File: src/rtl/key_scan_pkg.sv
// Shared types and helpers for the 4x4 keypad scanner.
package key_scan_pkg;

    localparam int unsigned ROWS   = 4;
    localparam int unsigned COLS   = 4;
    localparam int unsigned KEYS   = ROWS * COLS;
    localparam int unsigned CODE_W = 4;

    typedef enum logic [1:0] {
        ST_IDLE,
        ST_PRESS_DB,
        ST_PRESSED,
        ST_RELEASE_DB
    } state_t;

    typedef enum logic [1:0] {
        SNAP_NONE,
        SNAP_SINGLE,
        SNAP_MULTI
    } snap_class_t;

    // Classify a full-keypad snapshot by how many keys read as pressed.
    function automatic snap_class_t classify(input logic [KEYS-1:0] snap);
        logic [4:0] n;
        n = 5'd0;
        for (int i = 0; i < KEYS; i++) begin
            n = n + 5'(snap[i]);
        end
        if (n == 5'd0) begin
            return SNAP_NONE;
        end else if (n == 5'd1) begin
            return SNAP_SINGLE;
        end
        return SNAP_MULTI;
    endfunction

    // Index of the lowest set bit; only meaningful for a SINGLE snapshot.
    function automatic logic [CODE_W-1:0] lowest_index(input logic [KEYS-1:0] snap);
        logic [CODE_W-1:0] idx;
        idx = '0;
        for (int i = KEYS - 1; i >= 0; i--) begin
            if (snap[i]) begin
                idx = CODE_W'(i);
            end
        end
        return idx;
    endfunction

endpackage

File: src/rtl/row_sync.sv
// Two-stage synchronizer for the asynchronous keypad row lines; idles high.
module row_sync #(
    parameter int unsigned WIDTH = 4
) (
    input  logic             clock,
    input  logic             reset,
    input  logic [WIDTH-1:0] d,
    output logic [WIDTH-1:0] q
);

    logic [WIDTH-1:0] meta;

    always_ff @(posedge clock) begin
        if (reset) begin
            meta <= '1;
            q    <= '1;
        end else begin
            meta <= d;
            q    <= meta;
        end
    end

endmodule

File: src/rtl/key_scan.sv
// 4x4 keypad scanner: column drive, row sampling, snapshot debounce and key report.
module key_scan
    import key_scan_pkg::*;
#(
    parameter int unsigned SCAN_CYCLES    = 1000,
    parameter int unsigned DEBOUNCE_SCANS = 4
) (
    input  logic       clock,
    input  logic       reset,
    input  logic [3:0] row_,
    output logic [3:0] col_select_,
    output logic [3:0] key_code,
    output logic       key_valid,
    output logic       key_held
);

    localparam int unsigned DWELL_W = 16;
    localparam int unsigned CNT_W   = 4;
    localparam logic [DWELL_W-1:0] DWELL_LAST = DWELL_W'(SCAN_CYCLES - 1);
    localparam logic [CNT_W-1:0]   DB_TARGET  = CNT_W'(DEBOUNCE_SCANS);

    logic [ROWS-1:0]    row_q;
    logic [DWELL_W-1:0] dwell;
    logic [1:0]         column;
    logic [KEYS-1:0]    snap_acc;
    logic [KEYS-1:0]    snap_full;
    logic               sample_now;
    logic               scan_done;
    snap_class_t        snap_cls;
    logic [CODE_W-1:0]  snap_code;

    state_t             state;
    logic [CNT_W-1:0]   db_count;
    logic [CNT_W-1:0]   db_count_inc;
    logic [CODE_W-1:0]  candidate;

    row_sync #(.WIDTH(ROWS)) u_row_sync (
        .clock (clock),
        .reset (reset),
        .d     (row_),
        .q     (row_q)
    );

    // Snapshot as it stands once the currently driven column is folded in.
    always_comb begin
        sample_now   = (dwell == DWELL_LAST);
        scan_done    = sample_now && (column == 2'd3);
        snap_full    = snap_acc;
        for (int r = 0; r < ROWS; r++) begin
            snap_full[{2'(r), column}] = ~row_q[r];
        end
        snap_cls     = classify(snap_full);
        snap_code    = lowest_index(snap_full);
        db_count_inc = (db_count == '1) ? db_count : db_count + 4'd1;
    end

    // Free-running column scan, independent of the key FSM.
    always_ff @(posedge clock) begin
        if (reset) begin
            dwell       <= '0;
            column      <= 2'd0;
            col_select_ <= 4'b1110;
            snap_acc    <= '0;
        end else if (sample_now) begin
            dwell       <= '0;
            column      <= column + 2'd1;
            col_select_ <= ~(4'b0001 << (column + 2'd1));
            snap_acc    <= snap_full;
        end else begin
            dwell       <= dwell + 16'd1;
        end
    end

    // Press/release debounce; only moves on a completed scan.
    always_ff @(posedge clock) begin
        if (reset) begin
            state     <= ST_IDLE;
            db_count  <= '0;
            candidate <= '0;
            key_code  <= '0;
            key_valid <= 1'b0;
            key_held  <= 1'b0;
        end else begin
            key_valid <= 1'b0;
            if (scan_done) begin
                case (state)
                    ST_IDLE: begin
                        if (snap_cls == SNAP_SINGLE) begin
                            candidate <= snap_code;
                            if (DB_TARGET <= 4'd1) begin
                                state     <= ST_PRESSED;
                                db_count  <= '0;
                                key_code  <= snap_code;
                                key_valid <= 1'b1;
                                key_held  <= 1'b1;
                            end else begin
                                state    <= ST_PRESS_DB;
                                db_count <= 4'd1;
                            end
                        end
                    end
                    ST_PRESS_DB: begin
                        if (snap_cls == SNAP_SINGLE && snap_code == candidate) begin
                            if (db_count_inc >= DB_TARGET) begin
                                state     <= ST_PRESSED;
                                db_count  <= '0;
                                key_code  <= candidate;
                                key_valid <= 1'b1;
                                key_held  <= 1'b1;
                            end else begin
                                db_count <= db_count_inc;
                            end
                        end else if (snap_cls == SNAP_SINGLE) begin
                            candidate <= snap_code;
                            db_count  <= 4'd1;
                        end else begin
                            state    <= ST_IDLE;
                            db_count <= '0;
                        end
                    end
                    ST_PRESSED: begin
                        if (snap_cls == SNAP_NONE) begin
                            if (DB_TARGET <= 4'd1) begin
                                state    <= ST_IDLE;
                                db_count <= '0;
                                key_held <= 1'b0;
                            end else begin
                                state    <= ST_RELEASE_DB;
                                db_count <= 4'd1;
                            end
                        end
                    end
                    ST_RELEASE_DB: begin
                        if (snap_cls == SNAP_NONE) begin
                            if (db_count_inc >= DB_TARGET) begin
                                state    <= ST_IDLE;
                                db_count <= '0;
                                key_held <= 1'b0;
                            end else begin
                                db_count <= db_count_inc;
                            end
                        end else begin
                            state    <= ST_PRESSED;
                            db_count <= '0;
                        end
                    end
                    default: begin
                        state    <= ST_IDLE;
                        db_count <= '0;
                    end
                endcase
            end
        end
    end

endmodule

File: config.mk
export PLATFORM = asap7
export DESIGN_NAME = key_scan
export DESIGN_NICKNAME = d
export VERILOG_FILES = /design/src/rtl/key_scan_pkg.sv /design/src/rtl/row_sync.sv /design/src/rtl/key_scan.sv
export SDC_FILE = /design/constraint.sdc
export NUM_CORES = 1
export LEC_CHECK = 0
export ABC_AREA = 0
export BUFFER_PORTS_ARGS = -buffer_cell BUFx2_ASAP7_75t_R
export CORE_MARGIN = 1.2
export CORE_UTILIZATION = 25
export CORNER = TC
export CTS_BUF_LIST = BUFx4_ASAP7_75t_R
export DETAILED_ROUTE_END_ITERATION = 16
export SLEW_MARGIN = 20
export SYNTH_ARGS = -nofsm -noshare
export SYNTH_HDL_FRONTEND = slang
export SYNTH_SLANG_ARGS = --single-unit
File: constraint.sdc
# times in ps, capacitances in fF
create_clock -name clock -period 910 [get_ports clock]
set_clock_uncertainty 10 [all_clocks]
set_input_delay 91 -clock clock [delete_from_list [all_inputs] [get_ports clock]]
set_output_delay 91 -clock clock [all_outputs]
set_load 5 [all_outputs]
Word-level counts from Yosys, hierarchy flattened. Cells that the tools add are included.

Add/sub/neg operators: 18. Order comparisons: 9. Shift operators: 1. Reductions and logical operators: 18. Bitwise logic cells: 8. Eq/ne operators: 19. Multiplexer cells: 58.

Operators by type and width (count): 4-bit 2-to-1 mux (24); 16-bit bitwise mux (4); 5-bit by 1-bit adder with 5-bit output (11); 2-bit 2-to-1 mux (10); 16-bit by 1-bit adder with 16-bit output, second input constant (1); 16-bit by 10-bit equality test with 1-bit output, second input constant (1); 4-bit one-hot mux with 4 select lines (1); 2-bit != test, second input constant (7); 1-bit 2-to-1 mux (12); 6-bit AND reduction (2); 4-bit by 5-bit less-than comparator with 1-bit output, second input constant (2); 3-bit != test, second input constant (3); 1-bit demux with 2-bit select (4); 4-bit by 1-bit >= comparator with 1-bit output, second input constant (2); 2-bit one-hot mux with 4 select lines (1); 4-bit one-hot mux with 2 select lines (1); 1-bit inverter (7); 2-bit equality test, second input constant (3); 1-bit logical AND (6); 3-bit AND reduction (2); 4-bit by 1-bit adder with 5-bit output (1); 5-bit by 1-bit equality test with 1-bit output, second input constant (1); 5-bit logical NOT (1); 2-bit by 5-bit less-than comparator with 1-bit output, second input constant (1); 20 further kinds (23).

Logic and storage cells: 143. Input bits: 6. Output and inout port bits: 10. Bits in registers: 62.

Logic depth before layout (Yosys ltp). Gate-level depths: netlist of the first run.

Depth in word-level cells: 31. Gate-level depth with buffers: 19. Mapped depth without buffers: 16.

Hierarchy. A second synthesis of the first run with hierarchy kept.

Cells, all modules: 471. Area total of the unflattened synthesis: 58.378 um2.

Modules (own cells, without submodules): key_scan (cells each 450, seq. area each 15.163 um2, area each 54.850 um2, instances 1); row_sync (cells each 21, seq. area each 2.333 um2, area each 3.528 um2, instances 1).

Least setup slack after synthesis of the first run. OpenSTA, ideal clock, no wires.

Path type: register to register. Start point: register column[0]. End point: register state[0]. Data arrival time: 599.6 ps. Path slack: 279.1 ps. Data required time: 878.7 ps. Library setup time: 21.3 ps. Buffers on the path: 2. Cell stages (with the launch flop): 17. Cells stage by stage: DFFHQNx1 > BUFx6f > BUFx3 > NOR2x1 > AND2x2 > AO21x1 > FAx1 > INVx1 > AND4x1 > OR4x1 > XOR2x2 > OA211x2 > OAI21x1 > OR4x1 > OA33x2 > OA211x2 > AOI211x1.

RTL lines: start: declaration (line key_scan.sv:24) `logic [1:0] column;`; start signal: assignment (line key_scan.sv:66) `column <= column + 2'd1;`; 4-bit by 5-bit less-than comparator with 1-bit output (not written as such) / 4-bit by 1-bit >= comparator with 1-bit output (equally long branches) (line key_scan.sv:50) `snap_full[{2'(r), column}] = ~row_q[r];`; 1-bit logical AND (not written as such) (line key_scan.sv:50); 1-bit 2-to-1 mux (not written as such) (line key_scan.sv:50); 1-bit demux with 2-bit select * (line key_scan.sv:50); 16-bit bitwise mux * (line key_scan.sv:50); named net snap_full[15] (line key_scan.sv:26) `logic [KEYS-1:0] snap_full;`; 4-bit 2-to-1 mux (16 in series) (line key_scan_pkg.sv:42) `if (snap[i]) begin`; 4-bit equality test (line key_scan.sv:103) `if (snap_cls == SNAP_SINGLE && snap_code == candidate) begin`; 1-bit logical AND (line key_scan.sv:103); 3-bit != test (no source line) / 2-bit 2-to-1 mux (equally long branches); 6-bit AND reduction (no source line) / 2-bit one-hot mux with 4 select lines (equally long branches); end signal: assignment (line key_scan.sv:97) `state <= ST_PRESS_DB;`; end signal: assignment (line key_scan.sv:105) `state <= ST_PRESSED;`; end signal: assignment (line key_scan.sv:117) `state <= ST_IDLE;`; end: declaration (line key_scan.sv:32) `state_t state;`.

Mark *: on every way through the listed nets, which the timed path passes. The rest lies on a longest branch. A chain may end at the register's enable or synchronous reset.

Worst setup path after layout of the first run.
Start point: register column[1]. End point: register key_code[3].

Longest elaborated chain between the ends: 30.

Ends and longest elaborated chain: 2-bit by 5-bit less-than comparator with 1-bit output (not written as such) / 2-bit by 1-bit >= comparator with 1-bit output (equally long branches) (line key_scan.sv:50); 1-bit logical AND (not written as such) (line key_scan.sv:50); 1-bit 2-to-1 mux (not written as such) (line key_scan.sv:50); 1-bit demux with 2-bit select (line key_scan.sv:50); 16-bit bitwise mux (4 in series) (line key_scan.sv:50); 1-bit by 1-bit adder with 2-bit output (line key_scan_pkg.sv:27) `n = n + 5'(snap[i]);`; 2-bit by 1-bit adder with 3-bit output (line key_scan_pkg.sv:27); 3-bit by 1-bit adder with 4-bit output (line key_scan_pkg.sv:27); 4-bit by 1-bit adder with 5-bit output (line key_scan_pkg.sv:27); 5-bit by 1-bit adder with 5-bit output (11 in series) (line key_scan_pkg.sv:27); 5-bit by 1-bit equality test with 1-bit output (line key_scan_pkg.sv:31) `end else if (n == 5'd1) begin`; 1-bit 2-to-1 mux (line key_scan_pkg.sv:31); 1-bit 2-to-1 mux (line key_scan_pkg.sv:29) `if (n == 5'd0) begin`; 2-bit 2-to-1 mux (line key_scan_pkg.sv:34) `return SNAP_MULTI;`; 2-bit by 1-bit equality test with 1-bit output (line key_scan.sv:103); 1-bit logical AND (line key_scan.sv:103); 4-bit AND reduction (no source line) *; end signal: assignment (line key_scan.sv:93) `key_code <= snap_code;`; end signal: assignment (line key_scan.sv:107) `key_code <= candidate;`; end: declaration (line key_scan.sv:12) `output logic [3:0] key_code,`.

Mark *: on every way between the ends. The rest lies on a longest branch, timed or not.

==> impl_metrics.json, run 1 <==
{
  "clock.fmax_ghz": 1.35,
  "drt-total-wl_um": 1170,
  "critPathLaunch": "column[1]$_SDFFE_PP0P_",
  "drt_iter0_markers": 86,
  "clk_path_buf_depth": 2,
  "synth_nets": 476,
  "cts-resized-gates": 0,
  "setup_viol": 0,
  "hp-start": "u_row_sync.meta[0]$_SDFF_PP1_",
  "vias_per_cell": 7.14,
  "grt_pass1_wl_um": 1870,
  "syn_area_um2": 57.1,
  "num_rows": 55,
  "drtPass1Iterations": 3,
  "cts-hold-fix-buffers": 0,
  "holdWs_ps": 33.2,
  "critPathMaxStageDelay_ps": 107,
  "fp.dieW_um": 17.5,
  "syn_to_final_growth_pct": 7.69,
  "rrSetupSlack_ps": 169,
  "final_antenna_net_count": 0,
  "synth.avg_cell_area_um2": 0.122,
  "ys_top_cells_by_area": "DFFHQNx1 31%, NAND2x1 8.0%, OA211x2 6.9%",
  "port_buffers": 15,
  "grt_usage_pct": 4.66,
  "grt_max_degree": 34,
  "cts_buffers": 9,
  "ioPinCount": 16,
  "gp_congestion": 0.564,
  "status": "finished clean",
  "maxCapViolCount": 0,
  "grt_pass1_vias": 3835,
  "drc": 0,
  "die_h_um": 17.5,
  "worstSetupStartpointType": "register",
  "p_per_area_nw_per_um2": 2370,
  "dieArea_um2": 307,
  "async_flop_share_pct": 0,
  "start_util_pct": 25.5,
  "critPathSlowestCell": "DFFHQNx1",
  "holdCritPathClass": "register to register",
  "cp.arrival_ps": 788,
  "cts_root_buffer": "BUFx4",
  "min_period_ps": 741,
  "post_drt_wl_per_cell_um": 1.99,
  "final_max_slew_viol_count": 0,
  "synthDistinctLibCells": 42,
  "dp_hpwl_um": 865,
  "crit_fanout": 17,
  "rr_startpoint": "column[1]$_SDFFE_PP0P_",
  "fillCellCount": 998,
  "setup_tns_ps": 0,
  "relSlewSlack_pct": 29.1,
  "post-cts-setup-buffers": 0,
  "synth_common_cells": "60 x DFFHQNx1, 52 x NAND2x1, 48 x INVx1",
  "ys.flop_type": "DFFHQNx1",
  "rsz0062_at_grt": "no",
  "reg2reg_to": "key_code[3]$_SDFFE_PP0P_",
  "clk-insertion-delay-late_ps": 64,
  "drive_gt1_share_pct": 31.0,
  "clkSlewWorstSetupHoldPaths_ps": 23,
  "grt_remaining_overflow": 0,
  "period_share_pct": 81.4,
  "synth_warnings": 1,
  "crit_chain": "NAND2x1 -> OA21x2 -> INVx1 -> FAx1 -> INVx1 -> OA211x2 -> OR4x1 -> XNOR2x1 -> OA211x2 -> OAI21x1 -> AO211x2 -> OR3x1 -> NAND2x1 -> OA211x2",
  "num_vias": 4196,
  "num-nets-final": 482,
  "yosysTopAreaCell": "DFFHQNx1",
  "vdd_drop_max_v": 0.000699,
  "synth-seq-cells": 60,
  "worstPathRequired_ps": 957,
  "yosysSeqAreaShare_pct": 30.7,
  "syn_inst": 467,
  "end_kind": "register",
  "holdPathStages": 1,
  "tritoncts": "done",
  "finalHoldViolations": 0,
  "worst_slew_pin_slew_ps": 227,
  "diodes": 0,
  "p_leak_nw": 60.1,
  "r2r_cells": 14,
  "synth_top_cell_area_share_pct": 30.7,
  "criticalPathCategory": "register to register",
  "worst_path_most_repeated_cell": "OA211x2",
  "synth.most_common_cell": "DFFHQNx1",
  "htree_levels": 3,
  "whs_endpoint": "u_row_sync.q[0]$_SDFF_PP1_",
  "cts.sinks": 60,
  "coreArea_um2": 224
}
cells by family (layout without fill, tap and decap cells):
kind of cell | Yosys count | after routing | share of synthesized area [%]
simple gates | 214 | 214 | 35.1
flops | 60 | 60 | 30.7
xor+xnor | 14 | 14 | 4.01
buf+inv | 72 | 83 | 7.18
fa+ha+maj | 4 | 4 | 1.30
compound gates | 103 | 103 | 21.7
where the power goes:
group	switching [mW]	internal (mW)	total [mW]
sequential	0.000966	0.0782	0.0792
combinational	0.00601	0.00456	0.0106
clock	0.0344	0.0217	0.0561
layout by cell type (no fill, tap or decap), types with 2 or more instances in the layout:
cell	netlist	final
AO32x1	4	4
BUFx4	0	9
OA33x2	2	2
AO211x2	2	2
NOR3x1	6	6
NAND2x1	52	52
AND2x2	22	22
XNOR2x2	6	6
AND5x1	5	5
INVx3	1	3
OR2x2	22	22
OR5x1	4	4
AND4x1	15	15
OR3x1	20	20
AOI221x1	2	2
AO21x1	17	17
AOI21x1	8	8
BUFx3	3	2
BUFx2	16	15
OA21x2	16	16
AOI22x1	2	2
NOR2x1	20	20
XOR2x2	5	5
OAI21x1	5	5
INVx4	1	2
FAx1	3	3
AND3x1	28	28
XNOR2x1	3	3
DFFHQNx1	60	60
AOI211x1	6	6
INVx1	48	48
OA211x2	34	34
OR4x1	18	18
metal layers:
layer,global-route usage (%),wire (um),vias to the layer above
M1,-,-,1655
M5,1.11,20,0
M6,0,0,0
M7,0,0,-
M4,0.959,62,20
M3,9.80,597,177
M2,10.7,489,2344
state kept, by name (all words and copies together) (netlist names):
name / flops
col_select_: 4
state: 2
snap_acc: 16
dwell: 16
key_code: 4
db_count: 2
u_row_sync.q: 4
key_valid: 1
candidate: 4
u_row_sync.meta: 4
key_held: 1
column: 2
worst max-delay path, delay by kind of cell, from the launching register on:
| kind | cells | cell delay (ps) |
|---|---|---|
| AO/OA/AOI/OAI | 6 | 254 |
| XOR/XNOR | 1 | 41 |
| adder cells (fa/ha/maj) | 1 | 69 |
| buffers and inverters | 2 | 43 |
| flip-flops | 1 | 107 |
| AND/OR/NAND/NOR | 4 | 204 |
how the worst max path moves through the flow:
stage,to,cells past startpoint
floorplan,state[0]$_SDFFE_PP0P_,16
global placement,state[0]$_SDFFE_PP0P_,14
detailed placement,key_code[3]$_SDFFE_PP0P_,14
CTS,key_code[3]$_SDFFE_PP0P_,14
global route,key_code[3]$_SDFFE_PP0P_,15
finish,key_code[3]$_SDFFE_PP0P_,14
through the flow:
stage          util, %  setup WS [ps]  total power, mW  instance area [um^2]  std cells
6_report          27.5            169            0.146                  61.5        588
5_1_grt           27.5            145            0.150                  61.5        588
4_1_cts           27.5            179            0.147                  61.5        588
3_5_place_dp      26.7            181           0.0931                  59.7        572
3_3_place_gp      26.7            191           0.0929                  59.7        572
2_1_floorplan        -            279           0.0916                  57.1        467
layout make-up:
class / count / area [um^2] / share of cell area [%]
Clock buffer: 9 / 0.919 / 1.49
Clock inverter: 7 / 0.831 / 1.35
Inverter: 50 / 2.26 / 3.68
Multi-Input combinational cell: 335 / 35.5 / 57.7
Sequential cell: 60 / 17.5 / 28.5
Tap cell: 110 / 3.21 / 5.22
Timing Repair Buffer: 17 / 1.27 / 2.06
(Power assumes the default switching activity.)
==> inputs of run 2 (changes only) <==
- ABC_AREA: 0 -> 1
- clock period: 910 -> 630 ps (I/O delays scaled with it)
==> impl_metrics.json, run 2 <==
{
  "status": "finished clean",
  "clk-insertion-delay-late_ps": 64,
  "reg.largest.list": "dwell x16, snap_acc x16",
  "reg2reg_to": "key_code[0]$_SDFFE_PP0P_",
  "dieArea_um2": 326,
  "worstPathRequired_ps": 667,
  "whs_endpoint": "u_row_sync.meta[1]$_SDFF_PP1_",
  "grt_remaining_overflow": 0,
  "top_layer_used": "M5",
  "vdd_drop_max_v": 0.000943,
  "ys.flop_type": "DFFHQNx1",
  "drtPass1Iterations": 3,
  "synth.avg_cell_area_um2": 0.119,
  "tritoncts": "done",
  "crit_fanout": 10,
  "cts_buffers": 9,
  "rrSetupSlack_ps": 20,
  "route.m3.wl_um": 538,
  "clk_path_buf_depth": 2,
  "hp-start": "row_[1]",
  "cp.arrival_ps": 647,
  "min_period_ps": 610,
  "synth.most_common_cell": "INVx1",
  "num-nets-final": 571,
  "grt_usage_pct": 4.32,
  "critPathMaxStageDelay_ps": 63,
  "maxCapViolCount": 0,
  "gp_congestion": 0.562,
  "final_antenna_net_count": 0,
  "numPlacedInstances": 656,
  "finalHoldViolations": 0,
  "ys_top_cells_by_area": "DFFHQNx1 29%, AOI21x1 10%, OAI21x1 8.2%",
  "setup_viol": 0,
  "coreArea_um2": 240,
  "post_drt_wl_per_cell_um": 1.63,
  "htree_levels": 3,
  "syn_to_final_growth_pct": 12.3,
  "worstSetupStartpointType": "register",
  "r2r_cells": 23,
  "vias_per_cell": 6.21,
  "relSlewSlack_pct": 46.6,
  "yosysTopAreaCell": "DFFHQNx1",
  "p_leak_nw": 67.4,
  "holdWs_ps": 9.58,
  "synthAdderAreaFrac_pct": 0.999,
  "drt_iter0_markers": 122,
  "holdCritPathClass": "input pin to register",
  "synth_common_cells": "81 x INVx1, 60 x DFFHQNx1, 55 x NAND2x1",
  "crit_chain": "BUFx3 -> BUFx6f -> INVx3 -> NOR2x1 -> NAND2x1 -> NAND2x1 -> INVx2 -> FAx1 -> BUFx3 -> INVx1 -> OAI21x1 -> NAND3x1 -> AOI21x1 -> NOR2x1 -> NAND2x1 -> AOI21x1 -> OAI21x1 -> NAND2x2 -> NOR3x2 -> NAND2x2 -> INVx3 -> AO21x1 -> AOI21x1",
  "num_vias": 4231,
  "rr_startpoint": "column[1]$_SDFFE_PP0P_",
  "cts_root_buffer": "BUFx4",
  "synth-compound-area-share_pct": 27.5,
  "final_cell_count_no_fill": 681,
  "port_buffers": 15,
  "cts-hold-fix-buffers": 0,
  "cts.sinks": 60,
  "drive_gt1_share_pct": 24.5,
  "p_per_area_nw_per_um2": 3100,
  "m4WireLength_um": 69,
  "worst_slew_pin_slew_ps": 171,
  "holdPathStages": 2,
  "end_kind": "register",
  "postLayoutCoreUtil_pct": 28.7,
  "drc": 0,
  "syn_inst": 517,
  "drt-total-wl_um": 1110,
  "yosysSeqAreaShare_pct": 28.5,
  "clkSlewWorstSetupHoldPaths_ps": 22,
  "async_flop_share_pct": 0,
  "synth_nets": 526,
  "power_mw": 0.213,
  "mostFrequentLayoutCells": "78 x INVx1, 60 x DFFHQNx1, 55 x NAND2x1",
  "critPathSlowestCell": "DFFHQNx1",
  "die_h_um": 18.1,
  "synthDistinctLibCells": 31,
  "criticalPathCategory": "register to register",
  "ioPinCount": 16,
  "wl_m2_um": 476,
  "final_common_cell": "INVx1",
  "start_util_pct": 25.5,
  "final_max_slew_viol_count": 0,
  "num_rows": 57,
  "setup_tns_ps": 0,
  "syn_area_um2": 61.3,
  "synth_top_cell_area_share_pct": 28.5,
  "diodes": 0,
  "synth_comb_area_leader": "simple AND/OR/NAND/NOR gates",
  "fp.dieW_um": 18.1,
  "grt_pass1_vias": 3884,
  "grt_pass1_wl_um": 1840,
  "period_share_pct": 96.8,
  "synth_warnings": 1,
  "synth-seq-cells": 60,
  "clock.fmax_ghz": 1.64,
  "grt_max_degree": 30,
  "synth-simple-area-share_pct": 32.9,
  "synthXorXnorAreaFrac_pct": 0.262,
  "dp_hpwl_um": 874
}
==> run 2: cell types whose count changed after synthesis, moves of 11 or more <==
cell     before  now
AND2x2       22   11
AOI21x1       8   53
INVx1        48   81
NAND3x1       1   14
NOR2x1       20   40
OA211x2      34    2
OAI21x1       5   43
OR2x2        22    5
OR3x1        20    7
OR4x1        18    0
==> run 2: final cells by class <==
class / instances / area (um^2)
fillers: 1122 / 171
multi-input cells: 350 / 37.9
flip-flops and latches: 60 / 17.5
inverters: 92 / 4.32
repair buffers: 49 / 4.30
well taps: 114 / 3.32
clock buffers: 9 / 0.919
clock inverters: 7 / 0.539
==> run 2: worst max-delay path by stage <==
stage | from | endpoint | slack [ps] | cells after the start
floorplan | column[0]$_SDFFE_PP0P_ | candidate[0]$_SDFFE_PP0P_ | -58 | 22
global placement | column[1]$_SDFFE_PP0P_ | candidate[1]$_SDFFE_PP0P_ | 5 | 23
detailed placement | column[1]$_SDFFE_PP0P_ | candidate[1]$_SDFFE_PP0P_ | -6 | 23
CTS | column[1]$_SDFFE_PP0P_ | candidate[1]$_SDFFE_PP0P_ | 0.9 | 23
global route | column[1]$_SDFFE_PP0P_ | candidate[2]$_SDFFE_PP0P_ | -1 | 22
finish | column[1]$_SDFFE_PP0P_ | key_code[0]$_SDFFE_PP0P_ | 20 | 23
==> run 2: metrics by stage <==
stage | worst slack (ps) | area [um^2]
2_1_floorplan | -57.6 | 61.4
3_3_place_gp | 4.79 | 66.4
3_5_place_dp | -6.37 | 66.4
4_1_cts | 0.894 | 68.0
5_1_grt | -1.32 | 68.8
6_report | 19.9 | 68.8
==> run 2: timing repair <==
action | 4_1_cts | 5_1_grt
endpoints found under the setup margin | 8 | 12
gates resized for setup | 0 | 5
setup buffers | 1 | 8
pin swaps | 4 | 11
gates cloned | 0 | 0
==> run 2: cells by family after synthesis <==
family	after synthesis
flip-flops	60
XOR/XNOR	1
adder cells (fa/ha/maj)	3
buffers and inverters	107
AO/OA/AOI/OAI	153
AND/OR/NAND/NOR	193
==> run 2: critical path: cells and delay by family, from the launching register on <==
kind / cells / cell delay (ps)
adder cells (fa/ha/maj): 1 / 44
AND/OR/NAND/NOR: 9 / 200
AO/OA/AOI/OAI: 6 / 134
buffers and inverters: 7 / 139
flip-flops: 1 / 63
==> run 2: power breakdown <==
group	internal (mW)	total (mW)	switching (mW)
logic	0.00816	0.0233	0.0151
clock network	0.0301	0.0761	0.0459
registers	0.113	0.114	0.000876
==> run 2: routing by layer <==
layer	GRT usage, %	vias up
M3	8.32	134
M7	0	-
M6	0	0
M5	1.19	0
M1	-	1775
M4	1.31	22
M2	10.3	2300
==> inputs of run 3 (changes only) <==
- CTS_BUF_LIST: BUFx4_ASAP7_75t_R -> BUFx4_ASAP7_75t_R BUFx8_ASAP7_75t_R
==> impl_metrics.json, run 3 (synthesis results as in run 2) <==
{
  "setup_viol": 0,
  "cts_buffers": 9,
  "vdd_drop_max_v": 0.000948,
  "final_antenna_net_count": 0,
  "crit_fanout": 10,
  "num_vias": 4237,
  "htree_levels": 3,
  "p_leak_nw": 67.8,
  "cp.arrival_ps": 647,
  "grt_remaining_overflow": 0,
  "tritoncts": "done",
  "cts.sinks": 60,
  "relSlewSlack_pct": 46.7,
  "start_util_pct": 25.5,
  "clock.fmax_ghz": 1.64,
  "dieArea_um2": 326,
  "critPathLaunch": "column[0]$_SDFFE_PP0P_",
  "num-nets-final": 571,
  "drt-total-wl_um": 1110,
  "drtPass1Iterations": 4,
  "grt_pass1_vias": 3891,
  "reg.largest.list": "dwell x16, snap_acc x16",
  "cts_root_buffer": "BUFx4",
  "power_mw": 0.222,
  "syn_to_final_growth_pct": 12.7,
  "worst_slack_ps": 19.5,
  "die_h_um": 18.1,
  "dpl-instance-area_um2": 66.4,
  "mostFrequentLayoutCells": "78 x INVx1, 60 x DFFHQNx1, 55 x NAND2x1",
  "cp-endpoint": "key_code[0]$_SDFFE_PP0P_",
  "status": "finished clean",
  "drt_iter0_markers": 123,
  "postLayoutCoreUtil_pct": 28.8,
  "end_kind": "register",
  "holdCritPathClass": "input pin to register",
  "grt_max_degree": 30,
  "worst_slew_pin_slew_ps": 171,
  "setup_tns_ps": 0,
  "grt_usage_pct": 4.32,
  "clk_path_buf_depth": 2,
  "period_share_pct": 96.9,
  "min_period_ps": 610,
  "dp_hpwl_um": 874,
  "maxCapViolCount": 0,
  "criticalPathCategory": "register to register",
  "port_buffers": 15,
  "drive_gt1_share_pct": 24.5,
  "worstSetupStartpointType": "register",
  "reg2reg_to": "key_code[0]$_SDFFE_PP0P_",
  "clkSlewWorstSetupHoldPaths_ps": 21,
  "worstPathRequired_ps": 667,
  "diodes": 0,
  "num_rows": 57,
  "fp.dieW_um": 18.1,
  "vias_per_cell": 6.22,
  "fillCellCount": 1118,
  "post_drt_wl_per_cell_um": 1.63,
  "finalHoldViolations": 0,
  "rr_startpoint": "column[0]$_SDFFE_PP0P_",
  "r2r_cells": 22,
  "cts-hold-fix-buffers": 0,
  "dp_slack_ps": -6.37,
  "drc": 0,
  "coreArea_um2": 240,
  "gp_congestion": 0.562,
  "rrSetupSlack_ps": 20,
  "p_per_area_nw_per_um2": 3220,
  "final_cell_area_um2": 69.1,
  "final_max_slew_viol_count": 0,
  "ioPinCount": 16,
  "clk-insertion-delay-late_ps": 64,
  "grt_pass1_wl_um": 1840,
  "final_common_cell": "INVx1"
}
==> run 3: cell types whose count changed in the layout (fill, tap and decap cells not counted), sizes merged <==
cell | before | now
BUF | 58 | 60
INV | 99 | 97
==> run 3: what timing repair did <==
action	in CTS	in global routing
setup buffers	1	8
endpoints found under the hold margin	0	0
gates resized for setup	0	5
pin swaps	4	11
endpoints found under the setup margin	10	12
==> run 3: area by class of cell <==
type                       count  area (um^2)  area share, %
sequential                    60         17.5           25.3
inverter                      92         4.32           6.25
clock inverter                 5        0.423          0.612
timing repair buffer          49         4.30           6.23
clock buffer                  11         1.27           1.84
multi-input combinational    350         37.9           54.9
tap                          114         3.32           4.81
==> run 3: worst min path at each step <==
stage | start | endpoint | slack (ps) | cells after the start
floorplan | u_row_sync.meta[0]$_SDFF_PP1_ | u_row_sync.q[0]$_SDFF_PP1_ | 36 | 1
global placement | u_row_sync.meta[1]$_SDFF_PP1_ | u_row_sync.q[1]$_SDFF_PP1_ | 36 | 1
detailed placement | u_row_sync.meta[3]$_SDFF_PP1_ | u_row_sync.q[3]$_SDFF_PP1_ | 36 | 1
CTS | row_[1] | u_row_sync.meta[1]$_SDFF_PP1_ | 8 | 2
global route | row_[1] | u_row_sync.meta[1]$_SDFF_PP1_ | 6 | 2
finish | row_[1] | u_row_sync.meta[1]$_SDFF_PP1_ | 10 | 2
==> run 3: report_power, final <==
part           switching [mW]  internal [mW]
Clock                  0.0454         0.0399
Sequential           0.000878          0.113
Combinational          0.0151        0.00816
==> run 3: through the flow <==
stage | std cells | hold WS, ps
floorplan | 517 | 35.7
global placement | 656 | 35.9
CTS | 673 | 7.78
global route | 681 | 5.55
finish | 681 | 10.2
detailed placement | 656 | 36.1
==> run 3: critical path: stages (launching register included) <==
cell and delay [ps]:
DFFHQNx1 56, BUFx6f 24, BUFx3 36, NOR2x1 31
NAND2x1 19, NAND2x1 15, INVx2 15, FAx1 44
BUFx3 28, INVx1 17, OAI21x1 20, NAND3x1 30
AOI21x1 28, NOR2x1 21, NAND2x1 17, AOI21x1 30
OAI21x1 20, NAND2x2 26, NOR3x2 25, NAND2x2 28
INVx3 14, AO21x1 25, AOI21x1 12
==> run 3: routing by layer <==
metal	wire, um	up-vias	track usage, %
M7	0	-	0
M6	0	0	0
M5	23	0	1.19
M4	67	21	1.31
M3	536	122	8.33
M2	480	2319	10.2
M1	-	1775	-
